[src/rtl/draw_pkg.sv]
// Types and widths shared by the drawing engines and the plot-port arbiter.
package draw_pkg;

    localparam int unsigned VGA_X_W = 8;
    localparam int unsigned VGA_Y_W = 7;
    localparam int unsigned VGA_C_W = 3;

    typedef enum logic [1:0] {
        ARB_IDLE,
        ARB_RUN,
        ARB_RELEASE
    } arb_state_t;

    typedef struct packed {
        logic [VGA_X_W-1:0] x;
        logic [VGA_Y_W-1:0] y;
        logic [VGA_C_W-1:0] colour;
    } pixel_t;

endpackage

[src/rtl/rr_pick.sv]
// Combinational round-robin picker: first set req bit searching upward from last+1, wrapping.
module rr_pick #(
    parameter int unsigned N_ENG = 3
) (
    input  logic [N_ENG-1:0]         req,
    input  logic [$clog2(N_ENG)-1:0] last,
    output logic [N_ENG-1:0]         pick,
    output logic                     valid
);

    localparam int unsigned IDX_W = $clog2(N_ENG);

    always_comb begin
        int unsigned cand;
        cand  = 0;
        pick  = '0;
        valid = 1'b0;
        for (int unsigned i = 0; i < N_ENG; i++) begin
            // last < N_ENG and i < N_ENG, so one subtraction is enough to wrap
            cand = 32'(last) + i + 32'd1;
            if (cand >= N_ENG) begin
                cand = cand - N_ENG;
            end
            for (int unsigned j = 0; j < N_ENG; j++) begin
                if (!valid && (j == cand) && req[IDX_W'(j)]) begin
                    pick[IDX_W'(j)] = 1'b1;
                    valid           = 1'b1;
                end
            end
        end
    end

endmodule

[src/rtl/plot_arbiter.sv]
// Round-robin owner of the single VGA plot port; runs one engine job at a time
// and forwards only the granted engine's pixel stream, one register stage deep.
module plot_arbiter
    import draw_pkg::*;
#(
    parameter int unsigned N_ENG = 3
) (
    input  logic                       clk,
    input  logic                       rst,
    input  logic [N_ENG-1:0]           req,
    output logic [N_ENG-1:0]           ack,
    output logic                       busy,
    output logic [N_ENG-1:0]           grant,
    output logic [N_ENG-1:0]           eng_start,
    input  logic [N_ENG-1:0]           eng_done,
    input  logic [N_ENG*VGA_X_W-1:0]   eng_x,
    input  logic [N_ENG*VGA_Y_W-1:0]   eng_y,
    input  logic [N_ENG*VGA_C_W-1:0]   eng_colour,
    input  logic [N_ENG-1:0]           eng_plot,
    output logic [VGA_X_W-1:0]         vga_x,
    output logic [VGA_Y_W-1:0]         vga_y,
    output logic [VGA_C_W-1:0]         vga_colour,
    output logic                       vga_plot
);

    localparam int unsigned IDX_W = $clog2(N_ENG);

    arb_state_t       state_q, state_d;
    logic [IDX_W-1:0] last_q, last_d;
    logic [N_ENG-1:0] grant_q, grant_d;
    logic [N_ENG-1:0] start_q, start_d;
    logic [N_ENG-1:0] ack_q, ack_d;
    logic             busy_q, busy_d;
    pixel_t           pix_q, pix_d;
    logic             plot_q, plot_d;

    logic [N_ENG-1:0] pick;
    logic             pick_valid;
    logic [IDX_W-1:0] g_idx;
    pixel_t           pix_mux;
    logic             plot_mux;
    logic             done_g;

    rr_pick #(.N_ENG(N_ENG)) u_pick (
        .req   (req),
        .last  (last_q),
        .pick  (pick),
        .valid (pick_valid)
    );

    // AND-OR mux over the one-hot grant; non-granted engines contribute zero
    always_comb begin
        g_idx   = '0;
        pix_mux = '0;
        for (int unsigned j = 0; j < N_ENG; j++) begin
            if (grant_q[IDX_W'(j)]) begin
                g_idx = g_idx | IDX_W'(j);
            end
            pix_mux.x      = pix_mux.x      | (eng_x[j*VGA_X_W +: VGA_X_W]      & {VGA_X_W{grant_q[IDX_W'(j)]}});
            pix_mux.y      = pix_mux.y      | (eng_y[j*VGA_Y_W +: VGA_Y_W]      & {VGA_Y_W{grant_q[IDX_W'(j)]}});
            pix_mux.colour = pix_mux.colour | (eng_colour[j*VGA_C_W +: VGA_C_W] & {VGA_C_W{grant_q[IDX_W'(j)]}});
        end
    end

    assign plot_mux = |(eng_plot & grant_q);
    assign done_g   = |(eng_done & grant_q);

    always_comb begin
        state_d = state_q;
        last_d  = last_q;
        grant_d = grant_q;
        start_d = start_q;
        ack_d   = '0;
        pix_d   = pix_q;
        plot_d  = 1'b0;
        case (state_q)
            ARB_IDLE: begin
                if (pick_valid) begin
                    grant_d = pick;
                    start_d = pick;
                    state_d = ARB_RUN;
                end
            end
            ARB_RUN: begin
                pix_d  = pix_mux;
                plot_d = plot_mux;
                if (done_g) begin
                    start_d = '0;
                    ack_d   = grant_q;
                    last_d  = g_idx;
                    plot_d  = 1'b0;
                    state_d = ARB_RELEASE;
                end
            end
            ARB_RELEASE: begin
                // Hold ownership until the engine's done falls, so a stale done never completes the next job
                if (!done_g) begin
                    grant_d = '0;
                    state_d = ARB_IDLE;
                end
            end
            default: begin
                grant_d = '0;
                start_d = '0;
                state_d = ARB_IDLE;
            end
        endcase
        busy_d = (state_d != ARB_IDLE);
    end

    always_ff @(posedge clk or posedge rst) begin
        if (rst) begin
            state_q <= ARB_IDLE;
            last_q  <= IDX_W'(N_ENG - 1);
            grant_q <= '0;
            start_q <= '0;
            ack_q   <= '0;
            busy_q  <= 1'b0;
            pix_q   <= '0;
            plot_q  <= 1'b0;
        end else begin
            state_q <= state_d;
            last_q  <= last_d;
            grant_q <= grant_d;
            start_q <= start_d;
            ack_q   <= ack_d;
            busy_q  <= busy_d;
            pix_q   <= pix_d;
            plot_q  <= plot_d;
        end
    end

    assign ack        = ack_q;
    assign busy       = busy_q;
    assign grant      = grant_q;
    assign eng_start  = start_q;
    assign vga_x      = pix_q.x;
    assign vga_y      = pix_q.y;
    assign vga_colour = pix_q.colour;
    assign vga_plot   = plot_q;

endmodule

[config.mk]
export PLATFORM = ihp-sg13g2
export DESIGN_NAME = plot_arbiter
export DESIGN_NICKNAME = d
export VERILOG_FILES = /design/src/rtl/draw_pkg.sv /design/src/rtl/rr_pick.sv /design/src/rtl/plot_arbiter.sv
export SDC_FILE = /design/constraint.sdc
export NUM_CORES = 1
export LEC_CHECK = 0
export ABC_AREA = 0
export BUFFER_PORTS_ARGS = -buffer_cell sg13g2_buf_4
export CORE_MARGIN = 18
export CORE_UTILIZATION = 40
export CTS_BUF_LIST = sg13g2_buf_4 sg13g2_buf_8
export DETAILED_ROUTE_END_ITERATION = 12
export PLACE_DENSITY = 0.7
export SETUP_SLACK_MARGIN = 0.15
export SYNTH_ARGS = -nofsm -noshare
export SYNTH_HDL_FRONTEND = slang
export SYNTH_SLANG_ARGS = --single-unit
export TNS_END_PERCENT = 100
[constraint.sdc]
create_clock -name clk -period 1.1 [get_ports clk]
set_input_delay 0.165 -clock clk [delete_from_list [all_inputs] [get_ports clk]]
set_output_delay 0.165 -clock clk [all_outputs]
set_load 0.02 [all_outputs]
==> results of run 1 <==
## report_power, final
part	switching, uW	internal, uW	total, uW
registers	207	2280	2490
logic	1080	1040	2120
clock network	291	318	609
total	1580	3640	5230
## registers in the layout, indices dropped and copies added (netlist names)
signal,count
ack,3
busy,1
eng_start,3
grant,3
last_q,2
state_q,2
vga_colour,3
vga_plot,1
vga_x,8
vga_y,7
## cell usage in the layout (no fill, tap or decap), types with 3 or more instances in the layout
cell        n
nand2_1    23
nand3_1     6
buf_2       6
o21ai_1     3
and2_1      3
a22oi_1    19
buf_1      21
buf_4     104
a21o_1     19
dfrbpq_1   31
nand4_1    20
a21oi_1    22
inv_1      12
## kinds of logic (layout without fill, tap and decap cells)
kind of cell / after synthesis / count (layout) / share of synthesized area, %
multiplexers: 2 / 2 / 1.15
buffers and inverters: 23 / 146 / 6.86
flip-flops: 33 / 33 / 51.4
AO/OA/AOI/OAI: 64 / 64 / 21.9
AND/OR/NAND/NOR: 65 / 65 / 18.7
## per-layer routing
layer   up-vias  GRT usage, %  wire length, um  part of all wire (%)
Metal1      953             -                -                     -
Metal2      785          20.2             4700                    58
Metal3       27          10.5             3280                    41
Metal4        0             0               73                  0.91
Metal5        -             0                0                     0
## through the flow
step / total power, uW / hold slack [ps] / util [%] / setup slack (ps) / cells
finish: 5230 / 161 / 62.2 / 192 / 310
global route: 5550 / 172 / 62.2 / 124 / 310
CTS: 5230 / 150 / 61.9 / 153 / 310
detailed placement: 4600 / 304 / 59.5 / 108 / 293
global placement: 4550 / 302 / 59.5 / 170 / 293
floorplan: 3700 / 307 / - / 155 / 187
## worst min-delay path by stage
stage                          endpoint           from
after floorplan               last_q[1]      last_q[1]
after global placement    vga_colour[0]  vga_colour[0]
after detailed placement       vga_y[2]       vga_y[2]
after CTS                      vga_plot    eng_plot[2]
after global routing           vga_plot    eng_plot[2]
final                          vga_plot    eng_plot[2]
## repair_timing
action                     in CTS  in global routing
setup endpoints to repair       7                 15
setup buffers                   1                  0
pin swaps                       1                  0
hold buffers                    0                  0
resized for setup               2                  7
cloned                          0                  0
## final cells by class
class	count	area, um^2
Fill cell	399	2900
Timing Repair Buffer	124	1630
Sequential cell	33	1620
Multi-Input combinational cell	131	1320
Clock buffer	9	131
Clock inverter	7	38.1
Inverter	6	34.5
## worst max-delay path, stage by stage (launching register included)
cell and delay, ps:
dfrbpq_1 260, a22oi_1 100, and2_2 150, nor2_2 100
mux2_1 180
==> summary.md, run 1 <==
| Metric | Value |
|---|---|
| Clock slew at reported path FFs | 40 ps |
| Setup slack, reg-to-reg | 190 ps |
| Clk root buf | buf_4 |
| First-pass GRT wire length | 12,500 um |
| Period utilisation layout | 82.5% |
| Critical path arrival | 1010 ps |
| Slew headroom | 90.1% |
| CP Class | flop to flop |
| Worst vdd ir | 11.7 mV |
| Status | finished, final reports clean |
| CTS H-tree lvls | 3 |
| Post-synth top area cell | dfrbpq_1 |
| Port bufs | 93 |
| Wirelength, routed | 8050 um |
| Final #Nets | 370 |
| Chip width | 125 um |
| Area Overhead vs Synth | 51.6% |
| Tightest Pin Transition | 247 ps |
| Post-synth top flop | dfrbpq_1 |
| Register area share after synthesis | 51.4% |
| Die height | 125 um |
| Bufs on Longest Clock Path | 2 |
| N_diodes | 0 |
| WL per Instance | 26.0 um |
| CTS Buf Count | 9 |
| Hold crit path type | input pin to flop |
| Reg2reg end | last_q[1] |
| DR vias/cell | 5.69 |
| Setup TNS | 0 ps |
| Post-Syn Area per Cell | 16.8 um^2 |
| Top-area cell type share of the netlist area | 51.4% |
| Synth area leaders | dfrbpq_1 51%, a21o_1 7.7%, nand4_1 6.9% |
| Post-synthesis register bit count | 33 |
| GRT Total Usage | 7.34% |
| Worst Setup SP | grant[0] |
| Die area | 0.0156 mm^2 |
| PD cells | 1090 mW/mm^2 |
| Clock skew | 3.58 ps |
| GP Congestion | 0.567 |
| Setup violators final | 0 |
| Max-slew violation count | 0 |
| Initial antenna violation count | 0 |
| Critical Path Sink | last_q[1] |
| CTS tree | built |
| Top achievable clock speed | 1.10 GHz |
| TAP cells | 0 |
| Max-fanout violation count | 0 |
| CP max FO | 8 |
| CP required | 1210 ps |
| Synth top cells by count | 33 x dfrbpq_1, 23 x nand2_1, 22 x a21oi_1 |
| IO Pins | 94 |
| CTS sink cnt | 33 |
| Hpwl dp | 6870 um |
| Detail Route Antenna Nets | 0 |
| Hold depth | 3 |
| Critical Path Source Type | flop |
| Post-synthesis cell type count | 24 |
| Final instance area | 0.00477 mm^2 |
| MaxCap Viol Count | 0 |
| Initial Util | 41.0% |
| Largest net degree at the start of global routing | 9 |
| Share of layout cells above drive strength 1 | 38.1% |
| Fin crit period | 908 ps |
| Detailed-router iteration count before antenna repair | 4 |
| Net Count, Synth | 252 |
| Cell with the most instances after synthesis | dfrbpq_1 |
| Gate Count Post-Synth | 187 |
| Worst Reg-to-Reg Cells | 4 |
| DR vias | 1,765 |
| Grt total ovfl | 0 |
| Placed inst area | 0.00457 mm^2 |
| Crit. End Element | flop |
| Clk Latency, worst-skew pair | 220 ps |
| RR Startpoint | grant[0] |
| RSZ-0062 raised after global routing | true |
| Syn. warnings | 1 |
| Row count | 23 |
| Vias in the first global route | 1,819 |
| LEAKAGE | 0.221 uW |
| Area of the core | 0.00768 mm^2 |
| Cell Area, Synth | 0.00315 mm^2 |
| DR iter-0 viols | 130 |
| Final Hold Viols | 0 |
| Drt drc | 0 |
(Power assumes the default switching activity.)
==> run 2, diff against run 1 <==
--- a/config.mk
+++ b/config.mk
@@ -11,7 +11,7 @@
 export CORE_UTILIZATION = 40
 export CTS_BUF_LIST = sg13g2_buf_4 sg13g2_buf_8
 export DETAILED_ROUTE_END_ITERATION = 12
-export PLACE_DENSITY = 0.7
+export PLACE_DENSITY = 0.73
 export SETUP_SLACK_MARGIN = 0.15
 export SYNTH_ARGS = -nofsm -noshare
 export SYNTH_HDL_FRONTEND = slang
==> constraint.sdc (replaced) <==
create_clock -name clk -period 0.8 [get_ports clk]
set_input_delay 0.12 -clock clk [delete_from_list [all_inputs] [get_ports clk]]
set_output_delay 0.12 -clock clk [all_outputs]
set_load 0.02 [all_outputs]
==> run 2 against run 1 <==
Effect of this change:
- the run now ends with setup timing unresolved
- total power up 75%
- via count grew 11%
- first-iteration DRC count increased by 26%
- register-to-register slack lost 210 ps
- non-clock buffer count up 29
- sequential power grew 43%
- combinational power increased by 120%
- clock skew rose by 1.7 ps
- clock power up 40%
==> summary.md, run 2 (same netlist as run 1, synthesis figures left out) <==
| Metric | Value |
|---|---|
| Area Overhead vs Synth | 80.6% |
| LEAKAGE | 0.194 uW |
| CTS sink cnt | 33 |
| Critical path arrival | 910 ps |
| Largest register FFs | 8 |
| Hold depth | 4 |
| GP Congestion | 0.571 |
| IO Pins | 94 |
| Grt total ovfl | 0 |
| N_diodes | 0 |
| Reg power frac | 38.9% |
| MaxCap Viol Count | 0 |
| Largest net degree at the start of global routing | 9 |
| Max-fanout violation count | 0 |
| CP max-delay cell | dfrbpq_2 |
| Total power | 9140 uW |
| CP max FO | 5 |
| Max-slew violation count | 0 |
| Clock slew at reported path FFs | 40 ps |
| Die height | 125 um |
| GRT Total Usage | 7.94% |
| Clk Latency, worst-skew pair | 220 ps |
| Final Hold Viols | 0 |
| CP Class | flop to flop |
| Net Sw Frac | 29.2% |
| Clock network power share | 9.3% |
| Crit. End Element | flop |
| Vias in the first global route | 1,980 |
| RSZ-0062 raised after global routing | true |
| Post-CTS Hold Fix Bufs | 0 |
| Hpwl dp | 7070 um |
| Detail Route Antenna Nets | 0 |
| Clk root buf | buf_4 |
| Worst vdd ir | 33.6 mV |
| Clock skew | 5.31 ps |
| CTS tree | built |
| Top sig layer | Metal4 |
| Port bufs | 93 |
| Metal2 wire length | 5440 um |
| Most frequent cells in the layout | 79 x buf_4, 39 x buf_8, 30 x dfrbpq_2, 28 x buf_1, 20 x nand4_1 |
| First-pass GRT wire length | 13,700 um |
| Commonest non-fill, non-tap cell in the layout | buf_4 |
| Chip width | 125 um |
| Crit-path cells | a22oi_1 -> and2_2 -> buf_8 -> nand4_1 -> nand4_1 |
| Die area | 0.0156 mm^2 |
| Final #Nets | 399 |
| Worst Reg-to-Reg Cells | 5 |
| WL Metal4 | 210 um |
| Initial Util | 41.0% |
| WL per Instance | 27.4 um |
| Fin crit period | 815 ps |
| Final instance area | 0.00569 mm^2 |
| P_int | 6470 uW |
| Comb pwr share | 51.8% |
| Most used cell, CP | nand4_1 |
| Tightest Pin Transition | 259 ps |
| Finished Core Util | 74.1% |
| Status | finished with violations |
| TAP cells | 0 |
| Period utilisation layout | 102% |
| Area of the core | 0.00768 mm^2 |
| Row count | 23 |
| Bufs on Longest Clock Path | 2 |
| PD cells | 1610 mW/mm^2 |
| CTS H-tree lvls | 3 |
| Hold crit path type | input pin to flop |
| Worst setup margin | -15.2 ps |
| Critical Path Source Type | flop |
| DR vias | 1,953 |
| Share of layout cells above drive strength 1 | 55.5% |
| Detailed-router iteration count before antenna repair | 4 |
| Wirelength, routed | 9290 um |
| Top achievable clock speed | 1.23 GHz |
| CP max stage delay | 200 ps |
| Slew headroom | 89.7% |
| DR iter-0 viols | 164 |
| CTS Buf Count | 9 |
| Setup violators final | 4 |
| Worst hold slack | 144 ps |
| Switching power | 2670 uW |
| Violated checks | setup timing |
| Initial antenna violation count | 0 |
| Drt drc | 0 |
| DR vias/cell | 5.76 |
| Setup slack, reg-to-reg | -20 ps |
| CP required | 890 ps |
| Setup TNS | -41.5 ps |
| Metal3 wire length | 3630 um |
| Placed inst area | 0.00471 mm^2 |
==> run 2: cell count changes in the layout (fill, tap and decap cells not counted), moves of 7 or more <==
cell      delta
dfrbpq_1    -28
a21oi_2     +13
buf_4       -25
buf_1        +7
a21oi_1     -13
buf_2        +7
dfrbpq_2    +28
buf_8       +37
==> run 2: cell type report <==
cell class | count | area, um^2
clock inverter | 7 | 38.1
multi-input combinational | 131 | 1420
sequential | 33 | 1670
fill | 325 | 1990
clock buffer | 9 | 131
inverter | 6 | 36.3
timing repair buffer | 153 | 2390
==> run 2: routing by layer <==
| metal | vias up | global-route usage [%] |
|---|---|---|
| Metal2 | 887 | 22.1 |
| Metal5 | - | 0 |
| Metal1 | 1016 | - |
| Metal4 | 0 | 0.0303 |
| Metal3 | 50 | 11.1 |
==> run 2: per-stage QoR <==
step | worst slack (ps) | std cells
6_report | -15.2 | 339
2_1_floorplan | -102 | 187
5_1_grt | -63.2 | 339
3_5_place_dp | -26.4 | 303
3_3_place_gp | -11.7 | 303
4_1_cts | 4.55 | 332
==> run 2: critical path: cells and delay by family (launching register included) <==
kind / cells / cell delay, ps
DFF: 1 / 200
and+or+nand+nor: 3 / 290
AOI/OAI and AO/OA: 1 / 110
buffers and inverters: 1 / 90
==> run 2: what timing repair did <==
item,4_1_cts,5_1_grt
endpoints found under the setup margin,47,61
setup buffers,13,7
cloned,0,0
pin swaps,23,11
gates resized for setup,49,61
==> run 2: power by group through the flow <==
stage	Sequential [uW]	Clock [uW]	Combinational [uW]
final	3560	851	4730
after global routing	3600	937	5050
after CTS	3430	860	3880
after detailed placement	3410	0	3190
after global placement	3390	0	3160
after floorplan	3630	0	1480
==> run 2: path summary, 6_finish.rpt <==
kind,start,endpoint
min in group asynchronous,rst,vga_y[1]
max,grant[1],eng_start[1]
min,eng_y[20],vga_y[6]
max reg2reg,grant[1],eng_start[1]
max in group asynchronous,rst,vga_x[1]
min reg2reg,vga_y[0],vga_y[0]
==> run 3, diff against run 2 <==
--- a/config.mk
+++ b/config.mk
@@ -11,8 +11,9 @@
 export CORE_UTILIZATION = 40
 export CTS_BUF_LIST = sg13g2_buf_4 sg13g2_buf_8
 export DETAILED_ROUTE_END_ITERATION = 12
-export PLACE_DENSITY = 0.73
+export PLACE_DENSITY = 0.7
 export SETUP_SLACK_MARGIN = 0.15
+export SKIP_LAST_GASP = 1
 export SYNTH_ARGS = -nofsm -noshare
 export SYNTH_HDL_FRONTEND = slang
 export SYNTH_SLANG_ARGS = --single-unit
==> constraint.sdc (replaced) <==
create_clock -name clk -period 0.95 [get_ports clk]
set_input_delay 0.1425 -clock clk [delete_from_list [all_inputs] [get_ports clk]]
set_output_delay 0.1425 -clock clk [all_outputs]
set_load 0.02 [all_outputs]
==> run 3 against run 2 <==
Effect of this change:
- the flow now finishes without violations
- routed wire length shrank 10%
- sequential cell count is the same
- design area shrank 12%
- total power shrank 29%
- die area is the same
- clock power shrank 16%
- critical path type unchanged
- first-iteration DRC count shrank 38%
- sequential share of layout area grew 3.1 points
- setup slack gained 120 ps
- fmax shrank 3.6%
- clock skew shrank 0.78 ps
==> summary.md, run 3 (same netlist as run 1, synthesis figures left out) <==
| Metric | Value |
|---|---|
| Final Hold Viols | 0 |
| LEAKAGE | 0.208 uW |
| Row count | 23 |
| Post-CTS Hold Fix Bufs | 0 |
| Fillers | 405 |
| IO Pins | 94 |
| Clock slew at reported path FFs | 40 ps |
| MaxCap Viol Count | 0 |
| DR vias/cell | 5.70 |
| Vias in the first global route | 1,929 |
| CTS H-tree lvls | 3 |
| Detail Route Antenna Nets | 0 |
| Share of layout cells above drive strength 1 | 44.5% |
| CP max FO | 5 |
| Crit. End Element | flop |
| Tightest Pin Transition | 279 ps |
| DR vias | 1,808 |
| Status | finished, final reports clean |
| RSZ-0062 raised after global routing | true |
| Die height | 125 um |
| Fin crit period | 846 ps |
| Metal3 wire length | 3500 um |
| Hpwl dp | 6810 um |
| Commonest non-fill, non-tap cell in the layout | buf_4 |
| Placed inst area | 0.00461 mm^2 |
| GP Congestion | 0.559 |
| Clk root buf | buf_4 |
| Critical Path Source Type | flop |
| Chip width | 125 um |
| Setup violators final | 0 |
| Wirelength, routed | 8350 um |
| Crit-path cells | a22oi_1 -> and2_2 -> nor2_2 -> mux2_1 |
| Largest register FFs | 8 |
| CTS Buf Count | 9 |
| Port bufs | 93 |
| Initial Util | 41.0% |
| N_diodes | 0 |
| Worst vdd ir | 9.47 mV |
| First-pass GRT wire length | 12,700 um |
| Setup TNS | 0 ps |
| Most frequent cells in the layout | 107 x buf_4, 27 x dfrbpq_1, 22 x nand2_1, 20 x a21oi_1, 20 x nand4_1 |
| Metal2 wire length | 4600 um |
| Final instance area | 0.00500 mm^2 |
| Finished Core Util | 65.2% |
| Placed Cells | 296 |
| Worst hold slack | 147 ps |
| Detailed-router iteration count before antenna repair | 4 |
| Clk Latency, worst-skew pair | 220 ps |
| Clock skew | 4.53 ps |
| Area of the core | 0.00768 mm^2 |
| Max-slew violation count | 0 |
| Largest net degree at the start of global routing | 9 |
| Top achievable clock speed | 1.18 GHz |
| Drt drc | 0 |
| CTS tree | built |
| Period utilisation layout | 89.0% |
| Die area | 0.0156 mm^2 |
| Max-fanout violation count | 0 |
| CP max stage delay | 210 ps |
| WL Metal4 | 247 um |
| Critical path arrival | 950 ps |
| CP Class | flop to flop |
| Final #Nets | 377 |
| Non-filler cells, final | 317 |
| CTS sink cnt | 33 |
| PD cells | 1300 mW/mm^2 |
| Area Overhead vs Synth | 59.0% |
| Grt total ovfl | 0 |
| CP max-delay cell | dfrbpq_2 |
| CP required | 1050 ps |
| Hold crit path type | input pin to flop |
| TAP cells | 0 |
| Slew headroom | 88.9% |
| Initial antenna violation count | 0 |
| Bufs on Longest Clock Path | 2 |
| DR iter-0 viols | 101 |
| WL per Instance | 26.3 um |
| GRT Total Usage | 7.43% |
-- run 3: cell count changes in the layout (fill, tap and decap cells not counted), sizes merged --
cell and change:
buf -22
-- run 3: what timing repair did --
item	in CTS	in global routing
setup endpoints to repair	33	34
setup buffers	4	1
pin swaps	5	11
gates resized for setup	11	28
-- run 3: layout make-up --
class / count / area, um^2 / share of cell area (%)
Inverter: 6 / 36.3 / 0.725
Clock inverter: 7 / 38.1 / 0.761
Timing Repair Buffer: 131 / 1820 / 36.4
Sequential cell: 33 / 1630 / 32.5
Multi-Input combinational cell: 131 / 1350 / 26.9
Clock buffer: 9 / 131 / 2.61
-- run 3: worst max-delay path: cells and delay by family, from the launching register on --
family	cells	cell delay, ps
flops	1	210
simple gates	2	250
compound gates	1	80
mux	1	190
-- run 3: through the flow --
step,total power (uW),setup slack [ps]
after floorplan,4290,47.9
after global placement,5390,71.8
after detailed placement,5420,43.2
after CTS,6230,112
after global routing,6930,41.0
final,6520,104
-- run 3: power breakdown --
group | internal (uW) | switching (uW)
Sequential | 2660 | 221
Combinational | 1560 | 1370
Clock | 369 | 344
-- run 3: final timing paths --
| kind | from | to | slack [ps] | depth (start not counted) |
|---|---|---|---|---|
| worst max-delay path | grant[0] | last_q[0] | 100 | 4 |
| worst min-delay path | eng_plot[2] | vga_plot | 150 | 3 |
| worst max register to register | grant[0] | last_q[0] | 100 | 4 |
| worst min register to register | vga_y[1] | vga_y[1] | 310 | 1 |
| max in group asynchronous | rst | ack[0] | 480 | 3 |
| min in group asynchronous | rst | vga_y[4] | 190 | 2 |
-- run 3: per-layer routing --
layer,vias up,track usage (%),share of wire [%]
Metal5,-,0,0
Metal1,971,-,-
Metal3,45,10.9,42
Metal4,0,0,3.0
Metal2,792,20.0,55
